**src/rtl/mem_arbiter.sv**
```systemverilog
// Two-requester round-robin arbiter and sequencer for the single-port data memory.
// Optional define MEMARB_LOCK_EN adds lock0/lock1 so a requester can hold the memory for read-modify-write.
module mem_arbiter #(
    parameter int AW     = 8,
    parameter int DW     = 8,
    parameter int RD_LAT = 1
) (
    input  logic          clk,
    input  logic          rst,
    input  logic          req0,
    input  logic          we0,
    input  logic [AW-1:0] addr0,
    input  logic [DW-1:0] wdata0,
    output logic          gnt0,
    output logic          rvalid0,
    output logic [DW-1:0] rdata0,
    input  logic          req1,
    input  logic          we1,
    input  logic [AW-1:0] addr1,
    input  logic [DW-1:0] wdata1,
    output logic          gnt1,
    output logic          rvalid1,
    output logic [DW-1:0] rdata1,
`ifdef MEMARB_LOCK_EN
    input  logic          lock0,
    input  logic          lock1,
`endif
    output logic [AW-1:0] memaddr,
    output logic [DW-1:0] memdata_in,
    output logic          memwr_en,
    input  logic [DW-1:0] memdata_o
);

    typedef enum logic [1:0] {
        ST_ARB     = 2'd0,
        ST_ACCESS  = 2'd1,
        ST_RD_WAIT = 2'd2,
        ST_RESP    = 2'd3
    } state_t;

    localparam logic [1:0] LAT_LOAD = 2'(RD_LAT - 1);

    state_t        r_state;
    logic          r_last;
    logic          r_sel;
    logic          r_we;
    logic [1:0]    r_cnt;

    logic          w_req0;
    logic          w_req1;
    logic          w_sel;
    logic          w_we;
    logic [AW-1:0] w_addr;
    logic [DW-1:0] w_wdata;

`ifdef MEMARB_LOCK_EN
    logic          r_locked;
    logic          w_lock_sel;

    assign w_lock_sel = r_sel ? lock1 : lock0;
`endif

    // Request masking under lock, round-robin winner and winner's command mux
    always_comb begin
        w_req0 = req0;
        w_req1 = req1;
`ifdef MEMARB_LOCK_EN
        // The lock owner is always r_last, since it was the most recent grant
        if (r_locked && !r_last && req0) begin
            w_req1 = 1'b0;
        end else if (r_locked && r_last && req1) begin
            w_req0 = 1'b0;
        end else begin
            w_req0 = req0;
            w_req1 = req1;
        end
`endif
        if (w_req0 && w_req1) begin
            w_sel = ~r_last;
        end else begin
            w_sel = w_req1;
        end
        if (w_sel) begin
            w_we    = we1;
            w_addr  = addr1;
            w_wdata = wdata1;
        end else begin
            w_we    = we0;
            w_addr  = addr0;
            w_wdata = wdata0;
        end
    end

    // Sequencer FSM; every output is registered and memaddr/memdata_in hold between accesses
    always_ff @(posedge clk or posedge rst) begin
        if (rst) begin
            r_state    <= ST_ARB;
            r_last     <= 1'b1;
            r_sel      <= 1'b0;
            r_we       <= 1'b0;
            r_cnt      <= 2'd0;
            gnt0       <= 1'b0;
            gnt1       <= 1'b0;
            rvalid0    <= 1'b0;
            rvalid1    <= 1'b0;
            rdata0     <= {DW{1'b0}};
            rdata1     <= {DW{1'b0}};
            memaddr    <= {AW{1'b0}};
            memdata_in <= {DW{1'b0}};
            memwr_en   <= 1'b0;
`ifdef MEMARB_LOCK_EN
            r_locked   <= 1'b0;
`endif
        end else begin
            gnt0     <= 1'b0;
            gnt1     <= 1'b0;
            rvalid0  <= 1'b0;
            rvalid1  <= 1'b0;
            memwr_en <= 1'b0;
            case (r_state)
                ST_ARB: begin
`ifdef MEMARB_LOCK_EN
                    r_locked <= 1'b0;
`endif
                    if (w_req0 || w_req1) begin
                        r_sel   <= w_sel;
                        r_we    <= w_we;
                        r_last  <= w_sel;
                        gnt0    <= ~w_sel;
                        gnt1    <= w_sel;
                        memaddr <= w_addr;
                        if (w_we) begin
                            memdata_in <= w_wdata;
                            memwr_en   <= 1'b1;
                        end else begin
                            memdata_in <= memdata_in;
                        end
                        r_state <= ST_ACCESS;
                    end else begin
                        r_state <= ST_ARB;
                    end
                end
                ST_ACCESS: begin
`ifdef MEMARB_LOCK_EN
                    r_locked <= w_lock_sel;
`endif
                    if (r_we) begin
                        r_state <= ST_ARB;
                    end else begin
                        r_cnt   <= LAT_LOAD;
                        r_state <= ST_RD_WAIT;
                    end
                end
                ST_RD_WAIT: begin
                    if (r_cnt == 2'd0) begin
                        if (r_sel) begin
                            rvalid1 <= 1'b1;
                            rdata1  <= memdata_o;
                        end else begin
                            rvalid0 <= 1'b1;
                            rdata0  <= memdata_o;
                        end
                        r_state <= ST_RESP;
                    end else begin
                        r_cnt <= r_cnt - 2'd1;
                    end
                end
                ST_RESP: begin
                    r_state <= ST_ARB;
                end
                default: begin
                    r_state <= ST_ARB;
                end
            endcase
        end
    end

endmodule

```
**config.mk**
```make
export PLATFORM = ihp-sg13g2
export DESIGN_NAME = mem_arbiter
export DESIGN_NICKNAME = d
export VERILOG_FILES = /design/src/rtl/mem_arbiter.sv
export SDC_FILE = /design/constraint.sdc
export NUM_CORES = 1
export LEC_CHECK = 0
export ABC_AREA = 1
export BUFFER_PORTS_ARGS = -buffer_cell sg13g2_buf_2
export CORE_MARGIN = 24
export CORE_UTILIZATION = 49
export DETAILED_ROUTE_END_ITERATION = 8
export HOLD_SLACK_MARGIN = 0.12
export PLACE_DENSITY = 0.81
export SLEW_MARGIN = 20
export SYNTH_ARGS = -nofsm -noshare
export SYNTH_HDL_FRONTEND = slang
export SYNTH_SLANG_ARGS = --single-unit
```
**constraint.sdc**
```tcl
create_clock -name clk -period 1.8 [get_ports clk]
set_clock_uncertainty 0.15 [all_clocks]
set_input_delay 0.36 -clock clk [delete_from_list [all_inputs] [get_ports clk]]
set_output_delay 0.36 -clock clk [all_outputs]
set_load 0.005 [all_outputs]
```
==> run_results.csv, run 1 <==
group,metric,value,unit
outcome,status,"finished, final reports clean",
sta,final_critical_path_share_of_the_clock_period,69.6,%
drt,metal3WireLength,3.09,mm
global_route,global_route_wire_length_before_repair,10.8,mm
clock_network,cts_post_setup_buffers_inserted,0,
clock_network,clock_latency,0.22,ns
drt,route.metal4.wl,118,microns
drt,vias,1618,
global_route,overflow,0,
floorplan,boundaryPins,83,
critical_path,endpoint_kind,"flop",
pwr,p_leak,165,nW
floorplan,tap_cells,0,
placed_design,place_congestion,0.538,
flow_run,drv.max_cap_violation_count,0,
drt,wl_per_cell,23.1,microns
clock_network,clock_tree.htree_level_count,3,
placed_design,port_buffers,82,
pwr,vdd.ir_drop.worst,7.88,mV
critical_path,path_max_fanout,6,
yosys,synth-seq-cells,44,
floorplan,fp.dieArea,17500,sq um
yosys,ys_top_cells_by_area,"dfrbpq_1 (62%), nand2_1 (14%), o21ai_1 (6.8%)",
critical_path,internal_reg_to_reg_setup_slack,0.55,ns
clock_network,cts_tree,"done",
critical_path,critical_path.endpoint,"memaddr[4]$_DFFE_PP0P_",
drt,post_drt_via_cell_ratio,5.14,
clock_network,root_buffer_cell,"buf_4",
placed_design,dp_hpwl,6.12,mm
pwr,post-layout-total-power,3.34,mW
cells_and_area,finish.net_count,359,
critical_path,crit_path_category,"flop to flop",
drt,detailedRoute.firstIterationViolations,79,
yosys,synth_seq_area_share,62.0,%
floorplan,die_span_in_y,132,microns
clock_network,ctsHoldBuffers,0,
critical_path,worst-endpoint-arrival,1.21,ns
sta,timing.max_slew.rel_slack,91.3,%
yosys,synth_ff_type,"dfrbpq_1",
yosys,yosys.area.top_type_share,62.0,%
yosys,synth_cell_types,18,
sta,number_of_max_fanout_violations_in_the_final_report,0,
pwr,cellPowerDensity,753,nW/um^2
critical_path,critical_path.startpoint,"r_state[0]$_DFFE_PP0P_",
drt,drc_viols,0,
yosys,syn-instance-count,207,
global_route,grt_max_degree,9,
sta,fin_tns_setup,0,ns
sta,setup_repair_after_global_routing_missed_its_margin,"false",
min_path,worstHoldPathType,"flop to flop",
clock_network,numClockSinks,44,
yosys,syn-num-nets,253,
clock_network,cts_resized,0,
sta,report.final.hold_viol_count,0,
floorplan,placeableCoreArea,6670,sq um
floorplan,die-width,132,microns
yosys,syn_avg_cell_area,16.8,sq um
drt,drt_first_pass_iters,4,
sta,upper_clock_frequency_limit,0.798,GHz
yosys,post-synth-top-count-cell,"nand2_1",
drt,wl_metal2,4.07,mm
sta,max_slew.worst_pin.slew,0.218,ns
clock_network,cts.reportedPaths.clkPinSlew,0.04,ns
critical_path,crit-reg2reg-launch,"r_state[0]$_DFFE_PP0P_",
floorplan,start_util,52.1,%
yosys,ys_warn_count,1,
clock_network,ctsLongestPathBuffers,2,
floorplan,fp-row-count,21,
global_route,antenna_found_initial,0,
critical_path,critical_path.startpoint_type,"flop",
sta,setup_violations,0,
drt,antenna_violating_nets_left,0,
yosys,synth.cell_area,3480,sq um
sta,slew_violations,0,
drt,postRouteWirelength,7.28,mm
yosys,synth_top_cells_by_count,"nand2_1 (67), dfrbpq_1 (44), o21ai_1 (26)",
cells_and_area,synthToLayoutAreaGrowth,27.8,%
min_path,hold_path_depth,2,
critical_path,r2r-end,"memaddr[4]$_DFFE_PP0P_",
cells_and_area,antenna_cells_inserted,0,
critical_path,critical_path_rt,1.76,ns
global_route,grt_pass1_vias,1675,
cells_and_area,drive_above_1_share,33.3,%
global_route,gr-usage-all-layers,5.73,%
critical_path,worst-r2r-cell-count,8,
yosys,synth_largest_area_cell,"dfrbpq_1",
cells_and_area,filler_cell_count,346,
sta,final.min_clock_period,1.25,ns
clock_network,tritoncts.num_buffers,9,
state kept, by name, summed over array words and instances (netlist names):
register	count
r_state	2
rdata0	8
gnt0	1
rvalid1	1
r_sel	1
memwr_en	1
gnt1	1
memaddr	8
memdata_in	8
rvalid0	1
rdata1	8
r_cnt	2
r_we	1
r_last	1
how the worst min path moves through the flow:
stage | from | end | slack (ns)
global route | memdata_o[1] | rdata1[1]$_DFFE_PP0P_ | 0.15
global placement | rdata1[0]$_DFFE_PP0P_ | rdata1[0]$_DFFE_PP0P_ | 0.13
finish | rdata1[2]$_DFFE_PP0P_ | rdata1[2]$_DFFE_PP0P_ | 0.14
CTS | rdata1[2]$_DFFE_PP0P_ | rdata1[2]$_DFFE_PP0P_ | 0.14
floorplan | r_cnt[0]$_DFFE_PP0P_ | r_cnt[0]$_DFFE_PP0P_ | 0.12
detailed placement | rdata1[2]$_DFFE_PP0P_ | rdata1[2]$_DFFE_PP0P_ | 0.13
cell families after synthesis:
family                 count (synthesis)  share of synthesized area (%)
AOI/OAI and AO/OA                     28                           7.52
buffers and inverters                 32                           6.42
DFF                                   44                           62.0
and+or+nand+nor                      103                           24.1
worst max-delay path, cell delays in order (launching register included):
cell	delay, ns
dfrbpq_1	0.21
inv_1	0.04
nand2_1	0.08
nor2_1	0.09
inv_1	0.11
nor2b_1	0.17
buf_1	0.18
nand2_1	0.07
nand3_1	0.04
per-stage QoR:
step / setup slack (ns) / hold WS [ns] / util (%) / cells / instance area, sq um
2_1_floorplan: 0.314 / 0.120 / - / 207 / 3480
3_3_place_gp: 0.403 / 0.127 / 64.4 / 302 / 4290
3_5_place_dp: 0.340 / 0.131 / 64.4 / 302 / 4290
4_1_cts: 0.520 / 0.144 / 66.6 / 315 / 4440
5_1_grt: 0.408 / 0.152 / 66.6 / 315 / 4440
6_report: 0.547 / 0.140 / 66.6 / 315 / 4440
placed cells by master (no fill, tap or decap), drive strengths merged:
cell / Yosys / final
o21ai: 26 / 26
nand2: 72 / 72
buf: 7 / 111
inv: 25 / 29
nand3: 19 / 19
nor2: 6 / 6
nand4: 1 / 1
and3: 1 / 1
dfrbpq: 44 / 44
nor2b: 2 / 2
a21o: 2 / 2
nand3b: 1 / 1
nand2b: 1 / 1
metal layers:
layer	up-vias	part of all wire (%)	track usage [%]
Metal1	908	-	-
Metal4	0	1.6	0
Metal5	-	0	0
Metal2	687	56	15.1
Metal3	23	42	8.57
area by class of cell:
type | count | area (sq um) | area share [%]
clock buffers | 9 | 131 | 2.94
clock inverters | 4 | 21.8 | 0.490
inverters | 25 | 143 | 3.23
multi-input cells | 131 | 1100 | 24.7
flip-flops and latches | 44 | 2160 | 48.5
repair buffers | 102 | 894 | 20.1
where the power goes:
part	internal (mW)	switching, mW
logic	0.422	0.450
registers	1.93	0.143
clock network	0.190	0.209
(Power assumes the default switching activity.)
==> run 2: changes to the inputs <==
- CORE_UTILIZATION: 49 -> 44
- PLACE_DENSITY: 0.81 -> 0.77
- clock period: 1.8 -> 1.1 ns (I/O delays scaled with it)
==> run_results.csv, run 2 (synthesis gave the netlist of run 1 again) <==
group,metric,value,unit
critical_path,worst-endpoint-arrival,0.95,ns
clock_network,numClockSinks,44,
critical_path,endpoint_kind,"asynchronous set/reset pin",
cells_and_area,synthToLayoutAreaGrowth,53.1,%
cells_and_area,most_common_library_cell_in_the_layout_ignoring_fill_and_taps,"buf_2",
critical_path,critical-path-slowest-cell,"dlygate4sd3_1",
clock_network,tritoncts.num_buffers,9,
drt,drc_viols,0,
critical_path,path_delay_family,"buffers and inverters",
clock_network,clock_latency,0.22,ns
pwr,vdd.ir_drop.worst,6.79,mV
floorplan,fp-row-count,22,
sta,slew_violations,0,
critical_path,critical_path_rt,0.99,ns
placed_design,preCtsSetupSlack,-0.0126,ns
global_route,global_route_wire_length_before_repair,12.8,mm
drt,antenna_violating_nets_left,0,
placed_design,place_congestion,0.538,
sta,max_slew.worst_pin.slew,0.224,ns
floorplan,die-width,137,microns
global_route,antenna_found_initial,0,
critical_path,path_max_fanout,8,
cells_and_area,multi_input_gate_area,1120,sq um
floorplan,placeableCoreArea,7380,sq um
global_route,grt_pass1_vias,1882,
cells_and_area,cell_count_final_fillers_out,365,
critical_path,r2r-end,"memdata_in[5]$_DFFE_PP0P_",
cells_and_area,postLayoutCoreUtil,72.1,%
critical_path,crit_path_category,"input port to asynchronous set/reset pin",
min_path,hold_path_startpoint,"req1",
cells_and_area,finish.net_count,409,
clock_network,ctsHoldBuffers,40,
drt,detailedRoute.firstIterationViolations,72,
sta,fin_hold_ws,0.107,ns
sta,report.final.hold_viol_count,0,
placed_design,numPlacedInstances,308,
sta,timing.max_slew.rel_slack,91.1,%
flow_run,drv.max_cap_violation_count,0,
cells_and_area,drive_above_1_share,34.5,%
floorplan,tap_cells,0,
drt,postRouteWirelength,8.37,mm
global_route,groute.layer.metal3.usage,8.66,%
placed_design,placed_cell_area,4420,sq um
drt,post_drt_via_cell_ratio,4.83,
clock_network,ctsLongestPathBuffers,2,
sta,number_of_max_fanout_violations_in_the_final_report,0,
sta,setup_violations,0,
sta,final.min_clock_period,1.06,ns
critical_path,critical_path.startpoint_type,"input port",
sta,fin_tns_setup,0,ns
cells_and_area,antenna_cells_inserted,0,
sta,setup_repair_after_global_routing_missed_its_margin,"true",
outcome,status,"finished, final reports clean",
sta,final_critical_path_share_of_the_clock_period,96.3,%
critical_path,worst-r2r-cell-count,6,
min_path,whs_endpoint,"gnt1$_DFF_PP0_",
cells_and_area,final_design_area_no_fill,5320,sq um
critical_path,crit-reg2reg-launch,"r_state[0]$_DFFE_PP0P_",
clock_network,cts_tree,"done",
min_path,hold_path_depth,3,
clock_network,cts.reportedPaths.clkPinSlew,0.04,ns
global_route,grt_use_metal4,0,%
floorplan,boundaryPins,83,
cells_and_area,layout.cells.most_common_list,"buf_2 (86), nand2_1 (63), dfrbpq_1 (42)",
global_route,gr-max-usage-layer,"Metal2",
placed_design,port_buffers,82,
critical_path,cp_cell_sequence,"dlygate4sd3_1 -> buf_2 -> inv_2 -> buf_1",
floorplan,die_span_in_y,137,microns
cells_and_area,final-seq-area,2160,sq um
global_route,gr-usage-all-layers,5.98,%
clock_network,root_buffer_cell,"buf_4",
floorplan,fp.dieArea,18700,sq um
cells_and_area,filler_cell_count,331,
drt,vias,1763,
clock_network,clock_tree.htree_level_count,3,
sta,fin_ws,0.0404,ns
global_route,grt_max_degree,9,
sta,upper_clock_frequency_limit,0.944,GHz
pwr,cellPowerDensity,1090,nW/um^2
critical_path,internal_reg_to_reg_setup_slack,0.04,ns
critical_path,critical_path.startpoint,"rst",
critical_path,stage_delay_of_the_slowest_cell_on_the_critical_path,0.36,ns
critical_path,cp.buffers_inverters,4,
pwr,p_leak,177,nW
global_route,overflow,0,
drt,drt_first_pass_iters,4,
min_path,worstHoldPathType,"input port to flop",
drt,wl_per_cell,22.9,microns
global_route,metal2_usage,16.1,%
pwr,post-layout-total-power,5.78,mW
placed_design,dp_hpwl,6.12,mm
floorplan,start_util,47.1,%
run 2: how the worst max path moves through the flow:
stage                     cells past startpoint  slack [ns]                   endpoint
after floorplan                               7        0.12      rdata0[0]$_DFFE_PP0P_
after global placement                        8        0.02     memaddr[2]$_DFFE_PP0P_
after detailed placement                      8       -0.01  memdata_in[0]$_DFFE_PP0P_
after CTS                                     8        0.02  memdata_in[0]$_DFFE_PP0P_
after global routing                          7       -0.03      rdata1[2]$_DFFE_PP0P_
final                                         4        0.04     r_state[1]$_DFFE_PP0P_
run 2: layer usage:
layer,wire [microns],vias up
Metal2,5050,745
Metal5,0,-
Metal4,44,0
Metal1,-,1004
Metal3,3270,14
run 2: repair_timing:
| item | 4_1_cts | 5_1_grt |
|---|---|---|
| resized for setup | 0 | 18 |
| endpoints found under the setup margin | 0 | 36 |
| setup buffers | 0 | 4 |
| endpoints found under the hold margin | 35 | 1 |
run 2: power by group:
part | switching [mW] | internal, mW | total, mW
clock | 0.335 | 0.311 | 0.647
combinational | 0.817 | 0.928 | 1.74
sequential | 0.222 | 3.16 | 3.39
total | 1.37 | 4.40 | 5.78
run 2: area by class of cell:
class	count	area share, %
sequential	44	40.6
timing repair buffer	152	32.8
multi-input combinational	131	21.0
inverter	25	2.76
clock buffer	9	2.45
clock inverter	4	0.409
run 2: worst reg2reg max path: stages (launching register included):
cell      delay, ns
dfrbpq_2       0.21
nor2_1         0.08
nand4_1        0.20
nand2_2        0.12
buf_8          0.10
nand2_1        0.05
nand2_1        0.04
==> run 3: changes to the inputs <==
- CORE_MARGIN: 24 -> unset
- SKIP_LAST_GASP: unset -> 1
==> run_results.csv, run 3 (synthesis gave the netlist of run 1 again) <==
group,metric,value,unit
outcome,status,"finished, final reports clean",
critical_path,worst-endpoint-arrival,1.02,ns
floorplan,start_util,45.3,%
sta,final.min_clock_period,1.07,ns
global_route,global_route_wire_length_before_repair,12.8,mm
clock_network,root_buffer_cell,"buf_4",
floorplan,die_span_in_y,124,microns
cells_and_area,multi_input_gate_area,1140,sq um
pwr,p_leak,190,nW
sta,fin_hold_ws,0.141,ns
critical_path,crit_path_category,"flop to flop",
cells_and_area,layout.cells.most_common_list,"buf_2 (86), nand2_1 (58), dfrbpq_1 (41)",
sta,final_critical_path_share_of_the_clock_period,97.3,%
cells_and_area,synthToLayoutAreaGrowth,54.5,%
critical_path,critical_path.startpoint_type,"flop",
sta,timing.max_slew.rel_slack,90.2,%
drt,route.metal4.wl,203,microns
sta,fin_tns_setup,0,ns
floorplan,placeableCoreArea,7680,sq um
drt,metal3WireLength,3.10,mm
global_route,gr-usage-all-layers,7.57,%
cells_and_area,antenna_cells_inserted,0,
clock_network,ctsLongestPathBuffers,2,
sta,max_slew.worst_pin.slew,0.246,ns
floorplan,fp-row-count,23,
clock_network,numClockSinks,44,
clock_network,clock_tree.htree_level_count,3,
sta,report.final.hold_viol_count,0,
global_route,grt_max_degree,9,
drt,postRouteWirelength,8.48,mm
cells_and_area,final-seq-area,2160,sq um
cells_and_area,most_common_library_cell_in_the_layout_ignoring_fill_and_taps,"buf_2",
floorplan,tap_cells,0,
cells_and_area,drive_above_1_share,35.2,%
sta,setup_repair_after_global_routing_missed_its_margin,"true",
cells_and_area,final_design_area_no_fill,5370,sq um
placed_design,placed_cell_area,4410,sq um
clock_network,clock_latency,0.22,ns
pwr,cellPowerDensity,1090,nW/um^2
placed_design,place_congestion,0.539,
sta,setup_violations,0,
pwr,vdd.ir_drop.worst,8.80,mV
global_route,antenna_found_initial,0,
critical_path,endpoint_kind,"flop",
placed_design,port_buffers,82,
clock_network,cts.reportedPaths.clkPinSlew,0.05,ns
drt,vias,1883,
cells_and_area,filler_cell_count,355,
clock_network,tritoncts.num_buffers,9,
global_route,overflow,0,
sta,upper_clock_frequency_limit,0.935,GHz
drt,wl_metal2,5.17,mm
clock_network,cts_tree,"done",
flow_run,drv.max_cap_violation_count,0,
critical_path,path_max_fanout,6,
cells_and_area,postLayoutCoreUtil,70.0,%
cells_and_area,finish.net_count,416,
critical_path,critical_path_rt,1.05,ns
pwr,post-layout-total-power,5.84,mW
floorplan,boundaryPins,83,
drt,antenna_violating_nets_left,0,
sta,number_of_max_fanout_violations_in_the_final_report,0,
min_path,worstHoldPathType,"flop to flop",
drt,post_drt_via_cell_ratio,5.06,
drt,drc_viols,0,
sta,slew_violations,0,
drt,wl_per_cell,22.8,microns
drt,drt_first_pass_iters,4,
drt,detailedRoute.firstIterationViolations,79,
drt,routed.top_layer,"Metal4",
placed_design,dp_hpwl,5.79,mm
floorplan,die-width,124,microns
global_route,grt_pass1_vias,1892,
floorplan,fp.dieArea,15300,sq um
## run 3: report_power, final
| group | internal (mW) | switching (mW) | total, mW |
|---|---|---|---|
| combinational | 0.951 | 0.845 | 1.80 |
| sequential | 3.17 | 0.226 | 3.39 |
| clock | 0.311 | 0.338 | 0.650 |
| total | 4.43 | 1.41 | 5.84 |
## run 3: worst paths after layout
check / to / cells after the start / start / slack, ns
worst max register to register: memdata_in[2]$_DFFE_PP0P_ / 8 / r_last$_DFFE_PP1P_ / 0.03
worst max-delay path: memdata_in[2]$_DFFE_PP0P_ / 8 / r_last$_DFFE_PP1P_ / 0.03
min in group asynchronous: rdata1[7]$_DFFE_PP0P_ / 3 / rst / 0.22
worst min register to register: rdata1[4]$_DFFE_PP0P_ / 2 / rdata1[4]$_DFFE_PP0P_ / 0.14
worst min-delay path: rdata1[4]$_DFFE_PP0P_ / 2 / rdata1[4]$_DFFE_PP0P_ / 0.14
max in group asynchronous: memaddr[0]$_DFFE_PP0P_ / 3 / rst / 0.39
## run 3: layer usage
layer,vias to the layer above,track usage (%)
Metal5,-,0
Metal1,1018,-
Metal2,832,22.2
Metal4,0,0
Metal3,33,9.79
## run 3: cell type report
class | count | share of cell area (%)
Clock buffer | 9 | 2.43
Timing Repair Buffer | 159 | 33.0
Clock inverter | 4 | 0.405
Inverter | 25 | 2.74
Multi-Input combinational cell | 131 | 21.2
Sequential cell | 44 | 40.2
## run 3: timing repair
action,in CTS,in global routing
hold buffers,40,0
gates resized for setup,2,19
setup buffers,2,9
gates cloned,0,0
hold endpoints to repair,32,0
pin swaps,1,9
endpoints found under the setup margin,6,32
## run 3: critical path, stage by stage, from the launching register on
cell and delay (ns):
dfrbpq_2 0.20, inv_2 0.03, nand2_2 0.05, buf_1 0.07
nand4_1 0.05, buf_2 0.09, buf_1 0.14, nand3_1 0.12
nand2_2 0.05
## run 3: metrics by stage
step / worst slack (ns) / cells
4_1_cts: 0.00585 / 363
2_1_floorplan: 0.115 / 207
3_5_place_dp: -0.0186 / 308
3_3_place_gp: 0.0174 / 308
6_report: 0.0299 / 372
5_1_grt: -0.0528 / 372
